## config.mk

```make
export PLATFORM = ihp-sg13g2
export DESIGN_NAME = uart_tx_fifo_feeder
export DESIGN_NICKNAME = d
export VERILOG_FILES = /design/src/rtl/uart_tx_fifo_feeder.sv
export SDC_FILE = /design/constraint.sdc
export NUM_CORES = 1
export LEC_CHECK = 0
export ABC_AREA = 1
export BUFFER_PORTS_ARGS = -buffer_cell sg13g2_buf_2
export CAP_MARGIN = 15
export CORE_ASPECT_RATIO = 0.75
export CORE_MARGIN = 20
export CORE_UTILIZATION = 30
export CTS_CLUSTER_SIZE = 7
export DETAILED_ROUTE_END_ITERATION = 12
export PLACE_DENSITY = 0.54
export SETUP_SLACK_MARGIN = 0.4
export SLEW_MARGIN = 20
export SYNTH_ARGS = -nofsm -noshare
export SYNTH_HDL_FRONTEND = slang
export SYNTH_SLANG_ARGS = --single-unit
```

## constraint.sdc

```tcl
create_clock -name clk -period 1.5 [get_ports clk]
set_input_delay 0.15 -clock clk [delete_from_list [all_inputs] [get_ports clk]]
set_output_delay 0.15 -clock clk [all_outputs]
set_load 0.02 [all_outputs]
```

## src/rtl/uart_tx_fifo_feeder.sv

```systemverilog
// uart_tx_fifo_feeder: byte FIFO plus launch FSM feeding a UART transmitter; optional overflow flag via UART_TX_FIFO_OVF_EN
module uart_tx_fifo_feeder #(
  parameter int DATA_W = 8,
  parameter int ADDR_W = 4
) (
  input  logic              clk,
  input  logic              reset,
  input  logic              wr_en,
  input  logic [DATA_W-1:0] wr_data,
  output logic              full,
  output logic              empty,
  output logic [ADDR_W:0]   level,
  output logic [DATA_W-1:0] tx_data,
  output logic              tx_start,
  input  logic              tx_active
`ifdef UART_TX_FIFO_OVF_EN
  ,
  output logic              ovf,
  input  logic              ovf_clr
`endif
);
  localparam int DEPTH = 2 ** ADDR_W;
  typedef enum logic [1:0] {IDLE, START, BUSY} state_t;
  state_t            state_q, state_d;
  logic [DATA_W-1:0] mem_q [DEPTH];
  logic [ADDR_W-1:0] wr_ptr_q, rd_ptr_q;
  logic [ADDR_W:0]   level_q, level_d;
  logic              full_q, empty_q, tx_start_q, tx_start_d, push, pop;
  logic [DATA_W-1:0] tx_data_q, tx_data_d;
  // full is the pre-pop value, so a write is refused even when a pop frees a slot that cycle
  assign push = wr_en && !full_q;
  // launch FSM: pop only when idle, data queued and the line is quiet
  always_comb begin
    state_d    = state_q;
    tx_start_d = tx_start_q;
    pop        = 1'b0;
    case (state_q)
      IDLE: if (!empty_q && !tx_active) begin
        pop        = 1'b1;
        tx_start_d = 1'b1;
        state_d    = START;
      end
      START: if (tx_active) begin
        tx_start_d = 1'b0;
        state_d    = BUSY;
      end
      BUSY: state_d = tx_active ? BUSY : IDLE;
      default: state_d = IDLE;
    endcase
    tx_data_d = pop ? mem_q[rd_ptr_q] : tx_data_q;
    level_d   = level_q + (ADDR_W+1)'(push) - (ADDR_W+1)'(pop);
  end
  // storage array needs no reset; pointers define what is valid
  always_ff @(posedge clk) begin
    if (reset && push) mem_q[wr_ptr_q] <= wr_data;
  end
  // pointers, occupancy flags and transmitter handshake registers
  always_ff @(posedge clk) begin
    if (!reset) begin
      state_q    <= IDLE;
      wr_ptr_q   <= '0;
      rd_ptr_q   <= '0;
      level_q    <= '0;
      full_q     <= 1'b0;
      empty_q    <= 1'b1;
      tx_start_q <= 1'b0;
      tx_data_q  <= '0;
    end else begin
      state_q    <= state_d;
      wr_ptr_q   <= wr_ptr_q + ADDR_W'(push);
      rd_ptr_q   <= rd_ptr_q + ADDR_W'(pop);
      level_q    <= level_d;
      full_q     <= level_d == (ADDR_W+1)'(DEPTH);
      empty_q    <= level_d == '0;
      tx_start_q <= tx_start_d;
      tx_data_q  <= tx_data_d;
    end
  end
  assign full     = full_q;
  assign empty    = empty_q;
  assign level    = level_q;
  assign tx_data  = tx_data_q;
  assign tx_start = tx_start_q;
`ifdef UART_TX_FIFO_OVF_EN
  logic ovf_q;
  // sticky overflow flag; a new overflow beats a same-cycle clear
  always_ff @(posedge clk) begin
    if (!reset) ovf_q <= 1'b0;
    else if (wr_en && full_q) ovf_q <= 1'b1;
    else if (ovf_clr) ovf_q <= 1'b0;
  end
  assign ovf = ovf_q;
`endif
endmodule
```

==> results_dict.tcl, run 1 <==
set metrics [dict create \
    hold_start "wr_data[2]" \
    clk_latency_ns 0.38 \
    synth_top_area_share 0.560 \
    viasPerCell 5.44 \
    min_period_ns 1.19 \
    grt_max_degree 17 \
    dr_wl_metal3_mm 16.1 \
    status "complete, but fails checks" \
    rr_startpoint "rd_ptr_q[2]$_SDFF_PN0_" \
    slowest_delay_ns 0.23 \
    end_kind "register" \
    path_cells "buf_2 > buf_8 > buf_8 > a21oi_2 > a22oi_1 > nand2b_2 > nand3_1 > a21oi_1" \
    hold_path.class "in2reg" \
    cp_max_fo 6 \
    vias 6446 \
    dpl-instance-area_um2 15200 \
    p_int_mw 10.1 \
    syn_area_um2 13500 \
    clockBufferDepth 3 \
    multiInputGateArea_um2 5310 \
    ant_nets 0 \
    place_congestion 0.473 \
    p_seq_frac 0.507 \
    drc 0 \
    vdd.ir_drop.worst_v 0.0103 \
    portBuffers 27 \
    r2r_slack_ns 0.31 \
    ys_seq_elements 154 \
    setup_viol 0 \
    synth_top_area_cell "dfrbpq_1" \
    finish.net_count 1193 \
    grt_pass1_wl_mm 44.6 \
    dr.first_iter.drc_count 237 \
    num_rows 47 \
    wl_mm 30.3 \
    metal2_length_mm 13.6 \
    rsz0062_at_grt "true" \
    syn_inst 857 \
    n_tap_cell 0 \
    yosys_warnings 1 \
    p_total_mw 12.6 \
    yosys.cell_types.count 27 \
    slew_headroom 0.880 \
    p_switching_mw 2.54 \
    crit_end "tx_data[2]$_SDFFE_PN0P_" \
    seq_area_frac_synth 0.560 \
    syn2layout_area_growth_pct 40.1 \
    io_pins 28 \
    synth.area.top_cells "dfrbpq_1, o21ai_1, nand2_1, a21oi_1, nand3_1" \
    die_h_um 224 \
    cp-start-kind "register" \
    cts_buffers 49 \
    clk_pin_slew_worst_paths_ns 0.03 \
    worstPathRequired_ns 1.75 \
    cts-root-buf "buf_8" \
    cts_tree "done" \
    r2r-end "tx_data[2]$_SDFFE_PN0P_" \
    antenna_found_initial 0 \
    crit_arrival_ns 1.44 \
    power_leakage_nw 1660 \
    die_w_um 285 \
    drv_fanout 1 \
    reg2reg_depth 8 \
    grt_use_total 0.0617 \
    dp_hpwl_mm 21.9 \
    fillers 2631 \
    coreArea_um2 43400 \
    fin_area_um2 18900 \
    skew_ns 0.00760 \
    pwr-share-clk 0.368 \
    syn_avg_cell_area_um2 15.7 \
    metal4_wirelength_um 591 \
    pwr-share-comb 0.125 \
    clkSinkCount 154 \
    swShare 0.201 \
    violations "max-fanout violations" \
    firstDrtPassIters 4 \
    final_hold_viol_count 0 \
    max_freq_mhz 838 \
    first_global_vias 6605 \
    tightest_slew_ns 0.300 \
    overflow 0 \
    critPathMostFrequentCell "buf_8" \
    slew_viol_final 0 \
    fin_setup_tns_ns 0 \
    path_class "reg2reg" \
    critPathSlowestCell "dfrbpq_2" \
    ff_latch_area_um2 7550 \
    power_density_nw_per_um2 667 \
    cp-startpoint "rd_ptr_q[2]$_SDFF_PN0_" \
    htreeDepth 5 \
    start_util 0.310 \
    final_layout_size_suffix_gt1_frac 0.230 \
    period_share 0.796 \
    insertedDiodeCount 0 \
    maxCapViolations 0 \
    wl_per_cell_um 25.6 \
    dieArea_um2 63600 \
]
power by group through the flow:
| stage | Clock, mW | Combinational, mW | Sequential [mW] |
|---|---|---|---|
| floorplan | 0 | 0.897 | 6.41 |
| global placement | 0 | 1.34 | 6.42 |
| detailed placement | 0 | 1.35 | 6.42 |
| CTS | 4.69 | 1.44 | 6.38 |
| global route | 4.88 | 1.74 | 6.42 |
| finish | 4.64 | 1.58 | 6.38 |
sequential cells by signal, summed over array words and instances (netlist names):
signal	count
tx_start	1
empty	1
tx_data	8
wr_ptr_q	4
full	1
mem_q	128
rd_ptr_q	4
state_q	2
level	5
synth_stat cells (all sizes together):
cell / n
inv: 63
nor2: 24
nand3: 51
o21ai: 179
buf: 60
and2: 4
nor4: 1
nor3: 11
nor2b: 4
nand2b: 38
a22oi: 6
tiehi: 1
a21oi: 68
dfrbpq: 154
a21o: 5
xnor2: 3
nand3b: 4
nand2: 181
layout by cell type (no fill, tap or decap), types with 12 or more instances in the layout:
cell type | Yosys | layout
buf_1 | 30 | 54
nand2_2 | 17 | 50
a21oi_2 | 1 | 13
buf_4 | 2 | 12
inv_1 | 61 | 61
buf_16 | 0 | 33
nand2_1 | 164 | 131
nor2_1 | 17 | 12
buf_8 | 1 | 86
o21ai_1 | 179 | 179
nor2_2 | 7 | 12
tiehi | 1 | 154
dfrbpq_1 | 154 | 150
nand2b_1 | 38 | 37
a21oi_1 | 67 | 55
nand3_1 | 51 | 51
buf_2 | 27 | 43
cell families after synthesis:
| logic type | synth area share |
|---|---|
| compound gates | 0.176 |
| flops | 0.560 |
| other cells | 0.000539 |
| buf+inv | 0.0640 |
| xor+xnor | 0.00323 |
| simple gates | 0.196 |
area by class of cell:
class	count	area share
Inverter	63	0.0193
Sequential cell	154	0.400
Timing Repair Buffer	180	0.159
Clock buffer	49	0.0797
Clock inverter	6	0.00173
Multi-Input combinational cell	579	0.281
Tie cell	154	0.0592
layer usage:
layer / up-vias / GRT usage / part of all wire
Metal2: 2866 / 0.120 / 0.45
Metal5: - / 0 / 0
Metal4: 0 / 0.0000672 / 0.020
Metal3: 111 / 0.125 / 0.53
Metal1: 3469 / - / -
through the flow:
| stage | hold slack, ns | std cells | utilization | setup slack [ns] |
|---|---|---|---|---|
| detailed placement | 0.279 | 1082 | 0.350 | 0.137 |
| global placement | 0.276 | 1082 | 0.350 | 0.165 |
| CTS | 0.00915 | 1164 | 0.404 | 0.329 |
| floorplan | 0.239 | 1010 | - | 0.402 |
| global route | 0.0298 | 1185 | 0.435 | 0.215 |
| finish | 0.0457 | 1185 | 0.435 | 0.307 |
how the worst min path moves through the flow:
stage / depth (start not counted) / endpoint / slack [ns]
after floorplan: 2 / state_q[1]$_SDFFE_PN0P_ / 0.24
after global placement: 2 / mem_q[1][6]$_DFFE_PP_ / 0.28
after detailed placement: 2 / mem_q[1][0]$_DFFE_PP_ / 0.28
after CTS: 3 / mem_q[4][2]$_DFFE_PP_ / 0.009
after global routing: 3 / rd_ptr_q[3]$_SDFF_PN0_ / 0.03
final: 3 / mem_q[5][2]$_DFFE_PP_ / 0.05
critical path, delay by kind of cell (launching register included):
kind            cells  cell delay (ns)
compound gates      3             0.30
buf+inv             3             0.26
flops               1             0.23
simple gates        2             0.28
repair_timing:
action | CTS | global route
setup endpoints to repair | 122 | 143
pin swaps | 21 | 38
resized for setup | 98 | 157
hold buffers | 1 | 0
endpoints found under the hold margin | 2 | 0
setup buffers | 26 | 21
Note: power is estimated with default switching activity, not from simulation.
==> run 2: changes to the inputs <==
--- a/config.mk
+++ b/config.mk
@@ -5,7 +5,7 @@
 export SDC_FILE = /design/constraint.sdc
 export NUM_CORES = 1
 export LEC_CHECK = 0
-export ABC_AREA = 1
+export ABC_AREA = 0
 export BUFFER_PORTS_ARGS = -buffer_cell sg13g2_buf_2
 export CAP_MARGIN = 15
 export CORE_ASPECT_RATIO = 0.75
==> constraint.sdc (replaced) <==
create_clock -name clk -period 1.2 [get_ports clk]
set_input_delay 0.12 -clock clk [delete_from_list [all_inputs] [get_ports clk]]
set_output_delay 0.12 -clock clk [all_outputs]
set_load 0.02 [all_outputs]
==> run 2 against run 1 <==
Effect of this change:
- sequential share of layout area increased by 3.0 points
- routed wire length decreased by 16%
- count of clock-buffer cells in the layout increased by 1
- non-clock buffer count decreased by 43
- the run still ends with max-fanout violations unresolved
- largest power group unchanged
- utilization decreased by 2.5 points
- synthesized cell count decreased by 38%
- first-iteration DRC count decreased by 17%
- register-to-register slack got worse by 0.24 ns
- clock skew decreased by 0.0019 ns
- highest routed layer unchanged
- synthesized area decreased by 1.9%
- fmax increased by 4.8%
==> results_dict.tcl, run 2 <==
set metrics [dict create \
    cts_buffers 49 \
    grt_max_degree 17 \
    clk_pin_slew_worst_paths_ns 0.03 \
    min_period_ns 1.14 \
    overflow 0 \
    n_tap_cell 0 \
    die_w_um 282 \
    crit_cells 6 \
    power_leakage_nw 1730 \
    ys_seq_elements 154 \
    power_density_nw_per_um2 871 \
    metal4_wirelength_um 152 \
    fillers 2496 \
    ant_nets 0 \
    yosysMostFrequentCell "dfrbpq_1" \
    maxCapViolations 0 \
    cp-start-kind "register" \
    violations "max-fanout violations" \
    rsz0062_at_grt "true" \
    r2r_slack_ns 0.06 \
    max_freq_mhz 879 \
    final_hold_viol_count 0 \
    layout_common_cells "tiehi, mux2_1, dfrbpq_1" \
    synthFlopType "dfrbpq_1" \
    top_layer_used "Metal4" \
    setup_viol 0 \
    syn_area_um2 13200 \
    hold_slack_ns 0.0767 \
    critPathBufInv 2 \
    place_worst_setup_slack_ns 0.00407 \
    layout_setup_ws_ns 0.0617 \
    multiInputGateArea_um2 5250 \
    vias 4677 \
    syn_avg_cell_area_um2 25.0 \
    critPathSlowestCell "dfrbpq_2" \
    final_layout_size_suffix_gt1_frac 0.235 \
    dpl-instance-area_um2 15000 \
    io_pins 28 \
    worst_path_dominant_cell_family "simple AND/OR/NAND/NOR gates" \
    htreeDepth 5 \
    yosys.cell_types.count 30 \
    crit_arrival_ns 1.39 \
    grt_use_total 0.0545 \
    final_common_cell "tiehi" \
    clkSinkCount 154 \
    syn_inst 528 \
    coreArea_um2 43000 \
    dr.first_iter.drc_count 197 \
    clk_latency_ns 0.37 \
    dieArea_um2 62600 \
    viasPerCell 5.72 \
    insertedDiodeCount 0 \
    period_share 0.949 \
    portBuffers 27 \
    slew_viol_final 0 \
    worstPathRequired_ns 1.45 \
    first_global_vias 5134 \
    path_cells "nor2b_2 > nand4_1 > buf_2 > nor2_2 > buf_8 > mux2_1" \
    reg2reg_depth 6 \
    fin_area_um2 17600 \
    status "complete, but fails checks" \
    slew_headroom 0.903 \
    rr_startpoint "full$_SDFF_PN0_" \
    hold_path.class "in2reg" \
    tightest_slew_ns 0.243 \
    syn2layout_area_growth_pct 33.4 \
    p_total_mw 15.4 \
    drv_fanout 1 \
    path_class "reg2reg" \
    start_util 0.307 \
    drc 0 \
    regMostFlops "mem_q" \
    wl_per_cell_um 31.0 \
    grt_pass1_wl_mm 38.6 \
    antenna_found_initial 0 \
    wl_mm 25.3 \
    end_kind "register" \
    synth.area.top_cells "dfrbpq_1, mux2_1, mux4_1, nor2_1, buf_2" \
    cts-root-buf "buf_8" \
    firstDrtPassIters 4 \
    cp-startpoint "full$_SDFF_PN0_" \
    fin_setup_tns_ns 0 \
    clockBufferDepth 3 \
    yosys_warnings 1 \
    synth_top_area_cell "dfrbpq_1" \
    cts_tree "done" \
    place_congestion 0.464 \
    r2r-end "mem_q[10][2]$_DFFE_PP_" \
    dp_hpwl_mm 18.4 \
    ff_latch_area_um2 7580 \
    yosys-top-cells-count "dfrbpq_1, mux2_1, nor2_1" \
    cp_max_fo 5 \
    seq_area_frac_synth 0.571 \
    die_h_um 222 \
    vdd.ir_drop.worst_v 0.00753 \
    metal2_length_mm 13.5 \
    dr_wl_metal3_mm 11.6 \
    num_rows 47 \
    finish.net_count 824 \
    crit_end "mem_q[10][2]$_DFFE_PP_" \
    slowest_delay_ns 0.19 \
    synth_top_area_share 0.571 \
    skew_ns 0.00571 \
    largest_reg_flops 128 \
]
-- run 2: worst register-to-register path, delay by kind of cell, from the launching register on --
family        cells  stage delay, ns
buf+inv           2            0.27
flops             1            0.19
mux               1            0.15
simple gates      3            0.40
-- run 2: repair_timing --
action / CTS / global route
resized for setup: 87 / 20
setup buffers: 22 / 5
hold buffers: 9 / 0
pin swaps: 19 / 13
endpoints found under the hold margin: 26 / 0
setup endpoints to repair: 167 / 164
-- run 2: worst min-delay path by stage --
stage | from | end | cells past startpoint
2_1_floorplan | tx_active | state_q[0]$_SDFFE_PN0P_ | 1
3_3_place_gp | tx_active | state_q[0]$_SDFFE_PN0P_ | 2
3_5_place_dp | tx_active | state_q[0]$_SDFFE_PN0P_ | 2
4_1_cts | tx_active | tx_start$_SDFFE_PN0P_ | 4
5_1_grt | tx_active | tx_start$_SDFFE_PN0P_ | 4
6_report | tx_active | tx_start$_SDFFE_PN0P_ | 4
-- run 2: power breakdown --
part           internal [mW]  switching [mW]  total (mW)
registers               7.65           0.230        7.88
logic                   1.03           0.667        1.70
clock network           3.97            1.80        5.77
-- run 2: logic make-up after synthesis --
logic type	after synthesis	synth area share
AO/OA/AOI/OAI	20	0.0147
flip-flops	154	0.571
multiplexers	168	0.282
AND/OR/NAND/NOR	108	0.0761
XOR/XNOR	10	0.0110
other	1	0.000549
buffers and inverters	67	0.0444
-- run 2: metal layers --
metal,track usage,vias up
Metal1,-,2484
Metal4,0,0
Metal2,0.133,2156
Metal5,0,-
Metal3,0.0902,37
-- run 2: metrics by stage --
stage | util | instances
final | 0.410 | 817
after CTS | 0.405 | 812
after floorplan | - | 681
after detailed placement | 0.348 | 725
after global routing | 0.410 | 817
after global placement | 0.348 | 725
-- run 2: final cells by class --
cell class / count / share of cell area
Tie cell: 154 / 0.0635
Multi-Input combinational cell: 306 / 0.298
Timing Repair Buffer: 137 / 0.117
Clock inverter: 6 / 0.00185
Inverter: 10 / 0.00309
Clock buffer: 50 / 0.0858
Sequential cell: 154 / 0.430
==> run 3: changes to the inputs <==
--- a/config.mk
+++ b/config.mk
@@ -8,12 +8,14 @@
 export ABC_AREA = 0
 export BUFFER_PORTS_ARGS = -buffer_cell sg13g2_buf_2
 export CAP_MARGIN = 15
+export CELL_PAD_IN_SITES_DETAIL_PLACEMENT = 1
+export CELL_PAD_IN_SITES_GLOBAL_PLACEMENT = 1
 export CORE_ASPECT_RATIO = 0.75
 export CORE_MARGIN = 20
 export CORE_UTILIZATION = 30
 export CTS_CLUSTER_SIZE = 7
 export DETAILED_ROUTE_END_ITERATION = 12
-export PLACE_DENSITY = 0.54
+export PLACE_DENSITY = 0.61
 export SETUP_SLACK_MARGIN = 0.4
 export SLEW_MARGIN = 20
 export SYNTH_ARGS = -nofsm -noshare
==> constraint.sdc (replaced) <==
create_clock -name clk -period 1 [get_ports clk]
set_input_delay 0.1 -clock clk [delete_from_list [all_inputs] [get_ports clk]]
set_output_delay 0.1 -clock clk [all_outputs]
set_load 0.02 [all_outputs]
==> run 3 against run 2 <==
Effect of this change:
- the flow finishes with violations (max-fanout violations, negative setup slack)
- hold slack lost 0.024 ns
- fmax is 1.5% lower
- cell area is 2.8% higher
- clock skew increased by 0.0014 ns
- largest power group unchanged
==> results_dict.tcl, run 3 (same netlist as run 2, synthesis figures left out) <==
set metrics [dict create \
    grt_use_total 0.0591 \
    final_hold_viol_count 0 \
    largest_reg_flops 128 \
    vdd.ir_drop.worst_v 0.0156 \
    regMostFlops "mem_q" \
    wl_per_cell_um 32.8 \
    slew_viol_final 0 \
    layout_setup_ws_ns -0.156 \
    grt_max_degree 17 \
    cts_buffers 49 \
    clk_pin_slew_worst_paths_ns 0.03 \
    ff_latch_area_um2 7580 \
    clockBufferDepth 3 \
    cts-root-buf "buf_8" \
    drc 0 \
    grt_pass1_wl_mm 41.2 \
    finish.net_count 856 \
    cts_tree "done" \
    fin_setup_tns_ns -11.29 \
    first_global_vias 5397 \
    dieArea_um2 62600 \
    ant_nets 0 \
    hold_path_depth 3 \
    power_leakage_nw 1630 \
    insertedDiodeCount 0 \
    htreeDepth 5 \
    fillers 2730 \
    antenna_found_initial 0 \
    place_congestion 0.466 \
    vias 4778 \
    num_rows 47 \
    setup_viol 143 \
    dr.first_iter.drc_count 156 \
    viasPerCell 5.62 \
    violations "max-fanout violations, negative setup slack" \
    final_common_cell "tiehi" \
    path_class "reg2reg" \
    status "complete, but fails checks" \
    start_util 0.307 \
    final_util 0.421 \
    portBuffers 27 \
    firstDrtPassIters 4 \
    end_kind "register" \
    worstPathRequired_ns 1.25 \
    hold_path.class "in2reg" \
    maxCapViolations 0 \
    max_freq_mhz 865 \
    wl_mm 27.8 \
    dpl-instance-area_um2 15200 \
    min_period_ns 1.16 \
    multiInputGateArea_um2 5310 \
    final_layout_size_suffix_gt1_frac 0.235 \
    coreArea_um2 43000 \
    syn2layout_area_growth_pct 37.0 \
    n_tap_cell 0 \
    drv_fanout 1 \
    period_share 1.16 \
    overflow 0 \
    cp_max_fo 8 \
    reg2reg_depth 7 \
    io_pins 28 \
    die_w_um 282 \
    slew_headroom 0.915 \
    rsz0062_at_grt "true" \
    layout_common_cells "tiehi, mux2_1, dfrbpq_1" \
    cp-start-kind "register" \
    crit_arrival_ns 1.41 \
    p_total_mw 18.7 \
    die_h_um 222 \
    power_density_nw_per_um2 1030 \
    clk_latency_ns 0.37 \
    place_worst_setup_slack_ns -0.267 \
    tightest_slew_ns 0.214 \
    fin_area_um2 18100 \
    skew_ns 0.00709 \
    clkSinkCount 154 \
    dp_hpwl_mm 19.6 \
]
==> run 3: changes by cell type in the layout (fill, tap and decap cells not counted), moves of 2 or more <==
cell	change
buf_1	+33
nor3_1	-8
nor3_2	+8
buf_16	+7
buf_8	-6
buf_2	-5
buf_4	+5
a21oi_1	-2
a21oi_2	+2
nor2_1	+2
nor2_2	-2
==> run 3: where the power goes <==
group	total [mW]	internal [mW]	switching [mW]
clock network	6.94	4.78	2.16
logic	2.31	1.40	0.903
registers	9.44	9.18	0.259
==> run 3: path summary, 6_finish.rpt <==
check                        start                     end  slack (ns)
max                full$_SDFF_PN0_   mem_q[8][0]$_DFFE_PP_       -0.16
min                     wr_data[4]  mem_q[10][4]$_DFFE_PP_        0.05
max reg2reg        full$_SDFF_PN0_   mem_q[8][0]$_DFFE_PP_       -0.16
min reg2reg  mem_q[6][3]$_DFFE_PP_   mem_q[6][3]$_DFFE_PP_        0.32
==> run 3: metrics by stage <==
stage               instances  hold WS, ns
global placement          754        0.287
CTS                       838     0.000228
floorplan                 681        0.161
detailed placement        754        0.294
global route              850       0.0234
finish                    850       0.0523
==> run 3: critical path: stages (launching register included) <==
cell and delay, ns:
dfrbpq_2 0.18, nor2b_2 0.09, buf_2 0.11, nand2_2 0.08
buf_1 0.09, nor4_2 0.15, buf_8 0.16, mux2_1 0.17
==> run 3: area by class of cell <==
cell class	count	area share
Multi-Input combinational cell	306	0.293
Inverter	10	0.00301
Clock inverter	6	0.00180
Sequential cell	154	0.419
Clock buffer	51	0.0839
Tie cell	154	0.0617
Timing Repair Buffer	169	0.137
==> run 3: per-layer routing <==
layer	wire length, um	global-route usage	up-vias	share of wire
Metal1	-	-	2562	-
Metal5	0	0	-	0
Metal4	90	0	0	0.0032
Metal2	14800	0.140	2200	0.53
Metal3	12900	0.101	16	0.46
==> run 3: repair_timing <==
action,CTS,global route
gates resized for setup,92,29
endpoints found under the hold margin,24,0
setup buffers,19,12
hold buffers,8,0
pin swaps,22,13
endpoints found under the setup margin,170,170
